==> config.mk <==
export PLATFORM = asap7
export DESIGN_NAME = spi_txn_sequencer
export DESIGN_NICKNAME = d
export VERILOG_FILES = /design/src/rtl/spi_seq_pkg.sv /design/src/rtl/spi_bit_counter.sv /design/src/rtl/spi_txn_sequencer.sv
export SDC_FILE = /design/constraint.sdc
export NUM_CORES = 1
export LEC_CHECK = 0
export ABC_AREA = 1
export ABC_CLOCK_PERIOD_IN_PS = 340
export BUFFER_PORTS_ARGS = -buffer_cell BUFx2_ASAP7_75t_R
export CAP_MARGIN = 10
export CORE_ASPECT_RATIO = 1.1
export CORE_MARGIN = 1
export CORE_UTILIZATION = 48
export CORNER = BC
export CTS_BUF_LIST = BUFx4_ASAP7_75t_R BUFx8_ASAP7_75t_R BUFx16f_ASAP7_75t_R
export DETAILED_ROUTE_END_ITERATION = 8
export PLACE_DENSITY_LB_ADDON = 0.08
export SYNTH_ARGS = -nofsm -noshare
export SYNTH_HDL_FRONTEND = slang
export SYNTH_SLANG_ARGS = --single-unit
==> constraint.sdc <==
# times in ps, capacitances in fF
create_clock -name clk -period 340 [get_ports clk]
set_clock_uncertainty 10 [all_clocks]
set_input_delay 34 -clock clk [delete_from_list [all_inputs] [get_ports clk]]
set_output_delay 34 -clock clk [all_outputs]
set_load 0.5 [all_outputs]
==> src/rtl/spi_seq_pkg.sv <==
// Shared types and constants for the SPI slave transaction sequencer.
package spi_seq_pkg;

  typedef enum logic [3:0] {
    S_IDLE      = 4'd0,
    S_CMD       = 4'd1,
    S_DECODE    = 4'd2,
    S_RD_LOAD   = 4'd3,
    S_RD_SHIFT  = 4'd4,
    S_RD_NEXT   = 4'd5,
    S_WR_SHIFT  = 4'd6,
    S_WR_COMMIT = 4'd7,
    S_WR_NEXT   = 4'd8,
    S_DONE      = 4'd9
  } state_t;

  // Shift register mode encodings
  localparam logic [1:0] SR_HOLD  = 2'b00;
  localparam logic [1:0] SR_SHIFT = 2'b01;
  localparam logic [1:0] SR_LOAD  = 2'b10;

  // Command byte LSB values
  localparam logic RW_READ  = 1'b1;
  localparam logic RW_WRITE = 1'b0;

endpackage

==> src/rtl/spi_bit_counter.sv <==
// Counts SCLK rising-edge pulses modulo DATA_W; flags the pulse that completes a byte.
module spi_bit_counter #(
  parameter int DATA_W = 8
) (
  input  logic clk,
  input  logic reset,
  input  logic clr,
  input  logic en,
  output logic last
);

  localparam int CW = (DATA_W > 1) ? $clog2(DATA_W) : 1;
  localparam logic [CW-1:0] CNT_MAX = CW'(DATA_W - 1);

  logic [CW-1:0] cnt_q;
  logic [CW-1:0] cnt_d;

  // Next count: clear wins, otherwise wrap after the final bit of a byte
  always_comb begin
    cnt_d = cnt_q;
    if (clr) begin
      cnt_d = '0;
    end else if (en) begin
      if (cnt_q == CNT_MAX) begin
        cnt_d = '0;
      end else begin
        cnt_d = cnt_q + CW'(1);
      end
    end else begin
      cnt_d = cnt_q;
    end
  end

  // Count register
  always_ff @(posedge clk or posedge reset) begin
    if (reset) begin
      cnt_q <= '0;
    end else begin
      cnt_q <= cnt_d;
    end
  end

  assign last = en & ~clr & (cnt_q == CNT_MAX);

endmodule

==> src/rtl/spi_txn_sequencer.sv <==
// SPI slave transaction sequencer: command byte decode, byte-wise read/write
// sequencing of the shift register and data memory. Defining SPI_SEQ_BURST_EN
// enables multi-byte frames with address auto-increment.
module spi_txn_sequencer
  import spi_seq_pkg::*;
#(
  parameter int ADDR_W = 7,
  parameter int DATA_W = 8
) (
  input  logic              clk,
  input  logic              reset,
  input  logic              cs,
  input  logic              sclk_pe,
  input  logic [DATA_W-1:0] pout,
  output logic [1:0]        sr_mode,
  output logic [ADDR_W-1:0] mem_addr,
  output logic              mem_we,
  output logic              miso_en,
  output logic              busy,
  output logic              byte_done
);

  state_t            state_q, state_d;
  logic              cs_q;
  logic [ADDR_W-1:0] mem_addr_q, mem_addr_d;
  logic [1:0]        sr_mode_q, sr_mode_d;
  logic              mem_we_q, mem_we_d;
  logic              miso_en_q, miso_en_d;
  logic              busy_q, busy_d;
  logic              byte_done_q, byte_done_d;
  logic              cnt_en_s, cnt_clr_s, bit_last_s;

  // Only the three shifting states count edges; pulses elsewhere are dropped
  always_comb begin
    cnt_clr_s = cs | (state_q == S_IDLE);
    if ((state_q == S_CMD) || (state_q == S_RD_SHIFT) || (state_q == S_WR_SHIFT)) begin
      cnt_en_s = sclk_pe & ~cs;
    end else begin
      cnt_en_s = 1'b0;
    end
  end

  spi_bit_counter #(.DATA_W(DATA_W)) u_bit_cnt (
    .clk   (clk),
    .reset (reset),
    .clr   (cnt_clr_s),
    .en    (cnt_en_s),
    .last  (bit_last_s)
  );

  // Next-state, address and byte-done logic; a high cs aborts from any state
  always_comb begin
    state_d     = state_q;
    mem_addr_d  = mem_addr_q;
    byte_done_d = 1'b0;
    if (cs) begin
      state_d = S_IDLE;
    end else begin
      case (state_q)
        S_IDLE: begin
          if (cs_q) state_d = S_CMD;
          else      state_d = S_IDLE;
        end
        S_CMD: begin
          if (bit_last_s) state_d = S_DECODE;
          else            state_d = S_CMD;
        end
        S_DECODE: begin
          mem_addr_d = pout[ADDR_W:1];
          if (pout[0] == RW_READ)       state_d = S_RD_LOAD;
          else if (pout[0] == RW_WRITE) state_d = S_WR_SHIFT;
          else                          state_d = S_IDLE;
        end
        S_RD_LOAD: state_d = S_RD_SHIFT;
        S_RD_SHIFT: begin
          if (bit_last_s) begin
            byte_done_d = 1'b1;
`ifdef SPI_SEQ_BURST_EN
            state_d = S_RD_NEXT;
`else
            state_d = S_DONE;
`endif
          end else begin
            state_d = S_RD_SHIFT;
          end
        end
        S_WR_SHIFT: begin
          // byte_done is raised together with the commit strobe
          if (bit_last_s) begin
            byte_done_d = 1'b1;
            state_d     = S_WR_COMMIT;
          end else begin
            state_d = S_WR_SHIFT;
          end
        end
        S_WR_COMMIT: begin
`ifdef SPI_SEQ_BURST_EN
          state_d = S_WR_NEXT;
`else
          state_d = S_DONE;
`endif
        end
`ifdef SPI_SEQ_BURST_EN
        S_RD_NEXT: begin
          mem_addr_d = mem_addr_q + ADDR_W'(1);
          state_d    = S_RD_LOAD;
        end
        S_WR_NEXT: begin
          mem_addr_d = mem_addr_q + ADDR_W'(1);
          state_d    = S_WR_SHIFT;
        end
`endif
        S_DONE:  state_d = S_DONE;
        default: state_d = S_IDLE;
      endcase
    end
  end

  // Outputs are decoded from the next state so the registered copies line up with state_q
  always_comb begin
    case (state_d)
      S_CMD, S_RD_SHIFT, S_WR_SHIFT: sr_mode_d = SR_SHIFT;
      S_RD_LOAD:                     sr_mode_d = SR_LOAD;
      default:                       sr_mode_d = SR_HOLD;
    endcase
    miso_en_d = (state_d == S_RD_SHIFT);
    mem_we_d  = (state_d == S_WR_COMMIT);
    busy_d    = (state_d != S_IDLE);
  end

  // State, address and output registers; cs history starts idle-high
  always_ff @(posedge clk or posedge reset) begin
    if (reset) begin
      state_q     <= S_IDLE;
      cs_q        <= 1'b1;
      mem_addr_q  <= '0;
      sr_mode_q   <= SR_HOLD;
      mem_we_q    <= 1'b0;
      miso_en_q   <= 1'b0;
      busy_q      <= 1'b0;
      byte_done_q <= 1'b0;
    end else begin
      state_q     <= state_d;
      cs_q        <= cs;
      mem_addr_q  <= mem_addr_d;
      sr_mode_q   <= sr_mode_d;
      mem_we_q    <= mem_we_d;
      miso_en_q   <= miso_en_d;
      busy_q      <= busy_d;
      byte_done_q <= byte_done_d;
    end
  end

  assign sr_mode   = sr_mode_q;
  assign mem_addr  = mem_addr_q;
  assign mem_we    = mem_we_q;
  assign miso_en   = miso_en_q;
  assign busy      = busy_q;
  assign byte_done = byte_done_q;

endmodule

==> flow_metrics.py, run 1 <==
metrics = {
    "outcome": {
        "status": "completed",
    },
    "clocking": {
        "postCtsSetupRepairBufs": 0,
        "clkLatencyLatePin_ps": 39,
        "cts.hold.buffers_added": 2,
        "post_cts_resize_count": 0,
        "clockBufferDepth": 2,
        "htree_levels": 1,
        "cts.clk_slew.worst_paths_ps": 17,
        "root_buffer": "BUFx4",
        "cts_tree": "done",
        "cts_buffers": 3,
        "cts_sinks": 21,
    },
    "critical_path": {
        "critPathMaxFanout": 7,
        "startpoint_type": "flop",
        "arrival_ps": 257,
        "regToRegEndpoint": "sr_mode[1]$_DFF_PP0_",
        "reg2reg_slack_ps": 99,
        "crit_path_end": "sr_mode[1]$_DFF_PP0_",
        "worstPathCellList": "AND2x4 > NAND2x2 > AOI21x1 > NAND2x2 > OAI21x1 > NAND2x1 > INVx2 > NOR2x2 > AND2x4",
        "reg2reg_depth": 9,
        "crit_path_start": "state_q[3]$_DFF_PP0_",
        "cp_slowest_stage_delay_ps": 69,
        "r2r_start": "state_q[3]$_DFF_PP0_",
        "critPathKind": "reg -> reg",
        "crit_required_ps": 356,
        "cp-end-kind": "flop",
        "crit_slowest_cell": "DFFASRHQNx1",
    },
    "finish": {
        "area_growth_pct": 23.6,
        "n_antenna_cell": 0,
        "fin_nets": 191,
        "stdcell_area_um2": 21.8,
        "utilization": 0.612,
        "nFillCells": 220,
        "drive_gt1_frac": 0.264,
    },
    "floorplanning": {
        "chipWidth_um": 7.77,
        "start_util": 0.495,
        "num_rows": 23,
        "die_area_um2": 64.9,
        "die_h_um": 8.35,
        "io_pins": 25,
        "core_um2": 35.5,
    },
    "logic_synthesis": {
        "ys_top_cells_by_area": "DFFASRHQNx1 (45%), NOR2x1 (7.5%), INVx1 (7.2%)",
        "syn-cell-area_um2": 17.6,
        "synth_seq_area_share": 0.452,
        "yosys_warnings": 1,
        "synthDominantCellAreaShare": 0.452,
        "yosysTopAreaCell": "DFFASRHQNx1",
        "ys_types": 23,
        "syn_inst": 131,
        "synth.avg_cell_area_um2": 0.134,
        "synth_seq_cells": 21,
    },
    "route": {
        "drcViolationCount": 0,
        "drt_wl_total_um": 288,
        "via_per_inst": 5.16,
        "final_antenna_net_count": 0,
        "dr.first_iter.drc_count": 3,
        "wl_per_cell_um": 1.29,
        "vias": 1155,
        "dr.pass1.iters": 2,
    },
    "sta": {
        "setup_violations": 0,
        "worst_pin_slew_ps": 127,
        "clock.fmax_ghz": 4.16,
        "tns_ps": 0,
        "min_period_ps": 241,
        "slew_headroom": 0.604,
        "min_period_over_period": 0.708,
        "rsz0062_at_grt": "no",
        "finalMaxSlewViolations": 0,
        "hold_viol_final": 0,
        "finalHoldWorstSlack_ps": 5.30,
    },
    "pwr": {
        "power.total_uw": 133,
        "p_per_area_nw_per_um2": 6120,
        "irDropWorstVdd_v": 0.00329,
        "leakage_nw": 10.3,
    },
    "global_route": {
        "busiest_layer": "M3",
        "grt_max_degree": 22,
        "globalRoutem4Util": 0.0150,
        "grtUsageTotal": 0.0604,
        "first_global_vias": 1159,
        "grtUsagem3": 0.128,
        "grt_overflow_total": 0,
        "use_m2": 0.117,
        "grt_pass1_wl_um": 489,
    },
    "placement": {
        "gp_congestion": 0.506,
        "io_buffers": 24,
        "place_area_um2": 21.2,
        "dp_hpwl_um": 241,
    },
    "run": {
        "drv_cap": 0,
    },
    "worst_hold_path": {
        "holdCritPathClass": "in -> reg",
    },
}
report_power, final:
part | total [mW] | switching, mW | internal (mW) | leakage [nW]
registers | 0.0569 | 0.00176 | 0.0551 | 2.14
clock network | 0.0561 | 0.0279 | 0.0282 | 0.304
logic | 0.0201 | 0.0132 | 0.00693 | 7.86
worst max-delay path, delay by kind of cell, from the launching register on:
family                 cells  cell delay, ps
AO/OA/AOI/OAI              2              33
flip-flops                 1              69
AND/OR/NAND/NOR            6             101
buffers and inverters      1              12
layout make-up:
cell class | count | area, µm² | area share
Sequential cell | 21 | 7.96 | 0.366
Multi-Input combinational cell | 74 | 7.79 | 0.358
Timing Repair Buffer | 26 | 1.90 | 0.0871
Inverter | 32 | 1.44 | 0.0664
Tap cell | 46 | 1.34 | 0.0617
Tie cell | 21 | 0.919 | 0.0422
Clock buffer | 4 | 0.408 | 0.0188
how the worst min path moves through the flow:
stage,startpoint,end,slack [ps],depth (start not counted)
after floorplan,cs,cs_q$_DFF_PP1_,14,0
after global placement,cs,cs_q$_DFF_PP1_,29,1
after detailed placement,cs,cs_q$_DFF_PP1_,29,1
after CTS,pout[1],mem_addr[0]$_DFFE_PP0P_,5,3
after global routing,pout[3],mem_addr[2]$_DFFE_PP0P_,5,3
final,pout[1],mem_addr[0]$_DFFE_PP0P_,5,3
Yosys cell counts:
cell,number
INVx2,3
AOI21x1,5
OAI21x1,5
AO21x1,8
DFFASRHQNx1,21
BUFx2,1
AND2x4,2
NOR2x1,15
AND2x2,3
INVx1,29
NAND3x1,1
AOI221x1,1
NOR2x2,2
TIEHIx1,1
AND4x2,1
OA211x2,1
NOR3x1,2
NAND3x2,1
OA21x2,1
NAND2x2,3
NAND2x1,14
BUFx6f,2
AND3x1,9
registers in the layout (all words and copies together) (netlist names):
signal / cells
mem_addr: 7
state_q: 4
u_bit_cnt.cnt_q: 3
sr_mode: 2
busy: 1
byte_done: 1
cs_q: 1
mem_we: 1
miso_en: 1
kinds of logic after synthesis:
family                 synth area share
AOI/OAI and AO/OA                 0.130
buffers and inverters             0.103
DFF                               0.452
other                           0.00249
and+or+nand+nor                   0.312
per-layer routing:
| layer | wire, µm | up-vias |
|---|---|---|
| M7 | 0 | - |
| M1 | - | 467 |
| M4 | 19 | 19 |
| M2 | 99 | 621 |
| M3 | 149 | 48 |
| M6 | 0 | 0 |
| M5 | 19 | 0 |
cell usage in the layout (no fill, tap or decap), drive strengths merged:
| cell type | n |
|---|---|
| AND2 | 5 |
| AND3 | 9 |
| AND4 | 1 |
| AO21 | 8 |
| AOI21 | 5 |
| AOI221 | 1 |
| BUF | 30 |
| DFFASRHQN | 21 |
| INV | 32 |
| NAND2 | 17 |
| NAND3 | 2 |
| NOR2 | 17 |
| NOR3 | 2 |
| OA21 | 1 |
| OA211 | 1 |
| OAI21 | 5 |
| TIEHI | 21 |
per-stage QoR:
step | setup slack, ps | instances
global route | 94.9 | 224
CTS | 101 | 224
detailed placement | 104 | 218
finish | 99.3 | 224
floorplan | 129 | 151
global placement | 105 | 218
No activity file was read; power rests on OpenSTA's default activity.
==> run 2: changes to the inputs <==
--- a/config.mk
+++ b/config.mk
@@ -6,7 +6,7 @@
 export NUM_CORES = 1
 export LEC_CHECK = 0
 export ABC_AREA = 1
-export ABC_CLOCK_PERIOD_IN_PS = 340
+export ABC_CLOCK_PERIOD_IN_PS = 246
 export BUFFER_PORTS_ARGS = -buffer_cell BUFx2_ASAP7_75t_R
 export CAP_MARGIN = 10
 export CORE_ASPECT_RATIO = 1.1
==> constraint.sdc (replaced) <==
# times in ps, capacitances in fF
create_clock -name clk -period 246 [get_ports clk]
set_clock_uncertainty 10 [all_clocks]
set_input_delay 24.6 -clock clk [delete_from_list [all_inputs] [get_ports clk]]
set_output_delay 24.6 -clock clk [all_outputs]
set_load 0.5 [all_outputs]
==> flow_metrics.py, run 2 (same netlist as run 1, synthesis figures left out) <==
metrics = {
    "sta": {
        "rsz0062_at_grt": "no",
        "worst_pin_slew_ps": 52.2,
        "min_period_ps": 226,
        "tns_ps": 0,
        "slew_headroom": 0.837,
        "layout_setup_ws_ps": 19.6,
        "clock.fmax_ghz": 4.42,
        "setup_violations": 0,
        "finalMaxSlewViolations": 0,
        "hold_viol_final": 0,
        "min_period_over_period": 0.920,
        "finalHoldWorstSlack_ps": 0.0343,
    },
    "critical_path": {
        "worstPathCellList": "INVx2 > NOR2x2 > NAND2x2 > AOI21x1 > NAND2x2 > OAI21x1 > NAND2x1 > INVx2 > NOR2x2 > AND2x4",
        "arrival_ps": 244,
        "crit_required_ps": 264,
        "crit_slowest_cell": "DFFASRHQNx1",
        "r2r_start": "state_q[1]$_DFF_PP0_",
        "startpoint_type": "flop",
        "cp_slowest_stage_delay_ps": 57,
        "crit_path_start": "state_q[1]$_DFF_PP0_",
        "critPathMaxFanout": 7,
        "cp-end-kind": "flop",
        "critPathKind": "reg -> reg",
    },
    "floorplanning": {
        "io_pins": 25,
        "die_h_um": 8.35,
        "num_rows": 23,
        "start_util": 0.495,
        "chipWidth_um": 7.77,
        "die_area_um2": 64.9,
        "core_um2": 35.5,
    },
    "placement": {
        "pre_cts_slack_ps": 22.2,
        "io_buffers": 24,
        "gp_congestion": 0.509,
        "dp_hpwl_um": 250,
        "placed_cells": 223,
    },
    "global_route": {
        "use_m2": 0.126,
        "globalRoutem4Util": 0.0202,
        "grt_pass1_wl_um": 545,
        "first_global_vias": 1297,
        "grt_max_degree": 22,
        "grtUsagem3": 0.150,
        "busiest_layer": "M3",
        "grtUsageTotal": 0.0670,
        "grt_overflow_total": 0,
    },
    "route": {
        "dr.first_iter.drc_count": 6,
        "final_antenna_net_count": 0,
        "vias": 1224,
        "wl_per_cell_um": 1.31,
        "drcViolationCount": 0,
        "dr.pass1.iters": 3,
        "drt_wl_total_um": 310,
        "via_per_inst": 5.16,
    },
    "clocking": {
        "cts_sinks": 21,
        "cts_buffers": 3,
        "htree_levels": 1,
        "clkLatencyLatePin_ps": 40,
        "clockBufferDepth": 2,
        "postCtsSetupRepairBufs": 0,
        "root_buffer": "BUFx4",
        "cts.clk_slew.worst_paths_ps": 18,
        "post_cts_resize_count": 0,
        "cts_tree": "done",
    },
    "run": {
        "drv_cap": 0,
    },
    "pwr": {
        "power.total_uw": 187,
        "p_per_area_nw_per_um2": 8200,
        "irDropWorstVdd_v": 0.00551,
        "leakage_nw": 11.1,
    },
    "outcome": {
        "status": "completed",
    },
    "finish": {
        "area_growth_pct": 29.3,
        "fin_nets": 204,
        "drive_gt1_frac": 0.314,
        "n_antenna_cell": 0,
        "largest_reg_flops": 7,
        "final_common_cell": "BUFx2",
        "final_cells": 237,
        "mostFrequentLayoutCells": "BUFx2 (34), INVx1 (29), DFFASRHQNx1 (21), TIEHIx1 (21), NOR2x1 (15)",
    },
    "worst_hold_path": {
        "min_from": "cs",
        "holdCritPathClass": "in -> reg",
    },
}
[run 2: cell types whose count changed in the layout (fill, tap and decap cells not counted)]
cell | before | now
BUFx3 | 0 | 5
BUFx2 | 26 | 34
INVx4 | 0 | 1
BUFx4 | 4 | 3
[run 2: worst max-delay path: cells and delay by family, from the launching register on]
kind | cells | cell delay, ps
buf+inv | 2 | 30
compound gates | 2 | 31
simple gates | 6 | 84
flops | 1 | 57
[run 2: power by group]
group | switching (mW) | leakage (nW) | internal [mW] | total (mW)
clock | 0.0437 | 0.294 | 0.0320 | 0.0757
sequential | 0.00195 | 2.14 | 0.0760 | 0.0780
combinational | 0.0198 | 8.70 | 0.0131 | 0.0329
total | 0.0655 | 11.1 | 0.121 | 0.187
[run 2: area by class of cell]
| cell class | count | area [µm²] |
|---|---|---|
| Fill cell | 198 | 12.8 |
| Sequential cell | 21 | 7.96 |
| Multi-Input combinational cell | 74 | 7.79 |
| Timing Repair Buffer | 39 | 2.92 |
| Inverter | 32 | 1.44 |
| Tap cell | 46 | 1.34 |
| Tie cell | 21 | 0.919 |
| Clock buffer | 3 | 0.306 |
| Clock inverter | 1 | 0.0875 |
[run 2: final timing paths]
path                                           end  slack (ps)  depth (start not counted)
min in group asynchronous  mem_addr[5]$_DFFE_PP0P_           4                          4
max reg2reg                   sr_mode[1]$_DFF_PP0_          20                         10
max in group asynchronous           cs_q$_DFF_PP1_         192                          4
min                           state_q[2]$_DFF_PP0_        0.03                          3
min reg2reg                mem_addr[2]$_DFFE_PP0P_          39                          2
max                           sr_mode[1]$_DFF_PP0_          20                         10
[run 2: what timing repair did]
action / CTS / global route
endpoints found under the hold margin: 31 / 0
endpoints found under the setup margin: 0 / 0
hold buffers: 10 / 0
[run 2: routing by layer]
| metal | up-vias | share of wire | routed length (µm) |
|---|---|---|---|
| M1 | 493 | - | - |
| M2 | 653 | 0.33 | 103 |
| M3 | 58 | 0.54 | 167 |
| M4 | 20 | 0.071 | 22 |
| M5 | 0 | 0.052 | 16 |
| M6 | 0 | 0 | 0 |
| M7 | - | 0 | 0 |
[run 2: stage by stage]
step,instance area (µm²),util
2_1_floorplan,18.5,-
6_report,22.8,0.640
4_1_cts,22.8,0.640
3_3_place_gp,21.6,0.609
3_5_place_dp,21.6,0.609
5_1_grt,22.8,0.640
==> run 3: changes to the inputs <==
--- a/config.mk
+++ b/config.mk
@@ -5,7 +5,6 @@
 export SDC_FILE = /design/constraint.sdc
 export NUM_CORES = 1
 export LEC_CHECK = 0
-export ABC_AREA = 1
 export ABC_CLOCK_PERIOD_IN_PS = 246
 export BUFFER_PORTS_ARGS = -buffer_cell BUFx2_ASAP7_75t_R
 export CAP_MARGIN = 10
@@ -14,8 +13,10 @@
 export CORE_UTILIZATION = 48
 export CORNER = BC
 export CTS_BUF_LIST = BUFx4_ASAP7_75t_R BUFx8_ASAP7_75t_R BUFx16f_ASAP7_75t_R
+export CTS_CLUSTER_SIZE = 20
 export DETAILED_ROUTE_END_ITERATION = 8
 export PLACE_DENSITY_LB_ADDON = 0.08
+export SETUP_SLACK_MARGIN = 30.0
 export SYNTH_ARGS = -nofsm -noshare
 export SYNTH_HDL_FRONTEND = slang
 export SYNTH_SLANG_ARGS = --single-unit
==> flow_metrics.py, run 3 <==
metrics = {
    "sta": {
        "finalMaxSlewViolations": 0,
        "min_period_over_period": 0.865,
        "clock.fmax_ghz": 4.70,
        "hold_viol_final": 0,
        "setup_violations": 0,
        "slew_headroom": 0.600,
        "rsz0062_at_grt": "no",
        "tns_ps": 0,
        "finalHoldWorstSlack_ps": 1.22,
        "worst_pin_slew_ps": 128,
        "min_period_ps": 213,
    },
    "clocking": {
        "cts_sinks": 21,
        "cts_tree": "done",
        "cts.clk_slew.worst_paths_ps": 17,
        "clkLatencyLatePin_ps": 39,
        "clockBufferDepth": 2,
        "htree_levels": 1,
        "root_buffer": "BUFx4",
        "cts_buffers": 3,
    },
    "pwr": {
        "intPower_uw": 160,
        "p_seq_frac": 0.450,
        "p_per_area_nw_per_um2": 10400,
        "net-switching-power_uw": 65.2,
        "leakage_nw": 10.8,
        "irDropWorstVdd_v": 0.00685,
        "switching_share": 0.289,
        "p_comb_frac": 0.211,
        "p_clk_frac": 0.340,
    },
    "logic_synthesis": {
        "ys_types": 29,
        "yosysTopAreaCell": "DFFASRHQNx1",
        "synth.most_common_cell": "INVx1",
        "synthArstFlopShare": 1.00,
        "synthDominantCellAreaShare": 0.488,
        "ys_top_cells_by_area": "DFFASRHQNx1 (49%), NAND2x1 (6.4%), OA21x2 (6.3%)",
        "syn-cell-area_um2": 16.3,
        "yosys_warnings": 1,
        "synth_seq_area_share": 0.488,
        "synth_flop_cell": "DFFASRHQNx1",
        "synthTopCellsByCount": "INVx1 (23), DFFASRHQNx1 (21), NAND2x1 (12), OA21x2 (10), NOR2x1 (9)",
        "syn_inst": 117,
        "synth_seq_cells": 21,
        "synth.avg_cell_area_um2": 0.140,
    },
    "route": {
        "m4_wirelength_um": 28,
        "dr.first_iter.drc_count": 33,
        "wl_m3_um": 149,
        "drt-m2-wl_um": 95,
        "drt_wl_total_um": 287,
        "dr.pass1.iters": 4,
        "drcViolationCount": 0,
        "wl_per_cell_um": 1.29,
        "final_antenna_net_count": 0,
        "via_per_inst": 5.22,
        "vias": 1159,
    },
    "global_route": {
        "grt_overflow_total": 0,
        "first_global_vias": 1092,
        "grt_pass1_wl_um": 469,
        "grtUsageTotal": 0.0590,
        "grt_max_degree": 22,
    },
    "critical_path": {
        "cp-end-kind": "flop",
        "r2r_start": "state_q[1]$_DFF_PP0_",
        "arrival_ps": 228,
        "worstPathCellList": "INVx1 > AND2x2 > OA211x2 > AO221x2 > OR4x1 > OAI21x1",
        "crit_required_ps": 261,
        "worst-path-buf-inv": 1,
        "reg2reg_depth": 6,
        "cp_top_family": "flip-flops",
        "regToRegEndpoint": "sr_mode[0]$_DFF_PP0_",
        "critPathMaxFanout": 8,
        "cp_slowest_stage_delay_ps": 62,
        "reg2reg_slack_ps": 33,
        "crit_slowest_cell": "DFFASRHQNx1",
        "startpoint_type": "flop",
        "critPathKind": "reg -> reg",
    },
    "worst_hold_path": {
        "hold_end": "mem_addr[3]$_DFFE_PP0P_",
        "min_from": "pout[4]",
        "holdCritPathClass": "in -> reg",
        "min_delay_path_depth": 3,
    },
    "finish": {
        "fin_nets": 191,
        "n_antenna_cell": 0,
        "area_growth_pct": 32.7,
        "final_cells": 222,
        "utilization": 0.662,
        "final_common_cell": "BUFx2",
        "largest_reg_flops": 7,
        "mostFrequentLayoutCells": "BUFx2 (36), INVx1 (23), DFFASRHQNx1 (21), TIEHIx1 (21), NAND2x1 (12)",
        "drive_gt1_frac": 0.416,
    },
    "floorplanning": {
        "die_area_um2": 61.4,
        "num_rows": 22,
        "die_h_um": 8.12,
        "chipWidth_um": 7.56,
        "core_um2": 32.7,
        "io_pins": 25,
        "start_util": 0.499,
    },
    "placement": {
        "gp_congestion": 0.478,
        "dp_hpwl_um": 210,
        "io_buffers": 24,
        "placed_cells": 201,
    },
    "run": {
        "drv_cap": 0,
    },
    "outcome": {
        "status": "completed",
    },
}
run 3: power groups by stage:
stage	registers, mW	logic, mW	clock network, mW
3_3_place_gp	0.104	0.0427	0
6_report	0.101	0.0475	0.0766
3_5_place_dp	0.104	0.0432	0
4_1_cts	0.101	0.0464	0.0785
5_1_grt	0.102	0.0500	0.0829
2_1_floorplan	0.103	0.0309	0
run 3: cells by family (layout without fill, tap and decap cells):
logic type	after synthesis	after routing	synth area share
AO/OA/AOI/OAI	20	20	0.143
flip-flops	21	21	0.488
buffers and inverters	29	70	0.0929
XOR/XNOR	2	2	0.0196
AND/OR/NAND/NOR	44	44	0.254
other	1	21	0.00268
run 3: metal layers:
metal	global-route usage	vias up	share of wire
M7	0	-	0
M6	0	0	0
M5	0.0276	0	0.045
M4	0.0214	16	0.098
M3	0.122	66	0.52
M2	0.118	605	0.33
M1	-	472	-
run 3: area by class of cell:
cell class | count | area, µm²
Inverter | 24 | 1.06
Sequential cell | 21 | 7.96
Tap cell | 44 | 1.28
Tie cell | 21 | 0.919
Timing Repair Buffer | 42 | 3.21
Multi-Input combinational cell | 66 | 6.82
Clock buffer | 4 | 0.408
Fill cell | 189 | 11.1
run 3: metrics by stage:
step,setup slack (ps),cell area (µm²),power [mW]
floorplan,41.7,17.2,0.134
global placement,33.7,19.9,0.146
detailed placement,32.3,19.9,0.147
CTS,33.5,21.0,0.226
global route,30.2,21.7,0.234
finish,33.3,21.7,0.225
run 3: worst reg2reg max path: cells and delay by family, from the launching register on:
kind	cells	stage delay, ps
compound gates	3	58
simple gates	2	51
flops	1	62
buf+inv	1	20
run 3: timing repair:
action	CTS	global route
setup endpoints to repair	1	8
endpoints found under the hold margin	12	3
setup buffers	1	4
pin swaps	1	3
gates resized for setup	0	1
hold buffers	9	3
run 3: how the worst max path moves through the flow:
stage                    startpoint              endpoint  slack [ps]  depth (start not counted)
3_3_place_gp   state_q[3]$_DFF_PP0_  sr_mode[1]$_DFF_PP0_          34                          6
2_1_floorplan  state_q[3]$_DFF_PP0_  sr_mode[0]$_DFF_PP0_          42                          6
5_1_grt        state_q[3]$_DFF_PP0_  sr_mode[0]$_DFF_PP0_          30                          6
6_report       state_q[1]$_DFF_PP0_  sr_mode[0]$_DFF_PP0_          33                          6
3_5_place_dp   state_q[3]$_DFF_PP0_  sr_mode[0]$_DFF_PP0_          32                          6
4_1_cts        state_q[3]$_DFF_PP0_  sr_mode[0]$_DFF_PP0_          34                          6
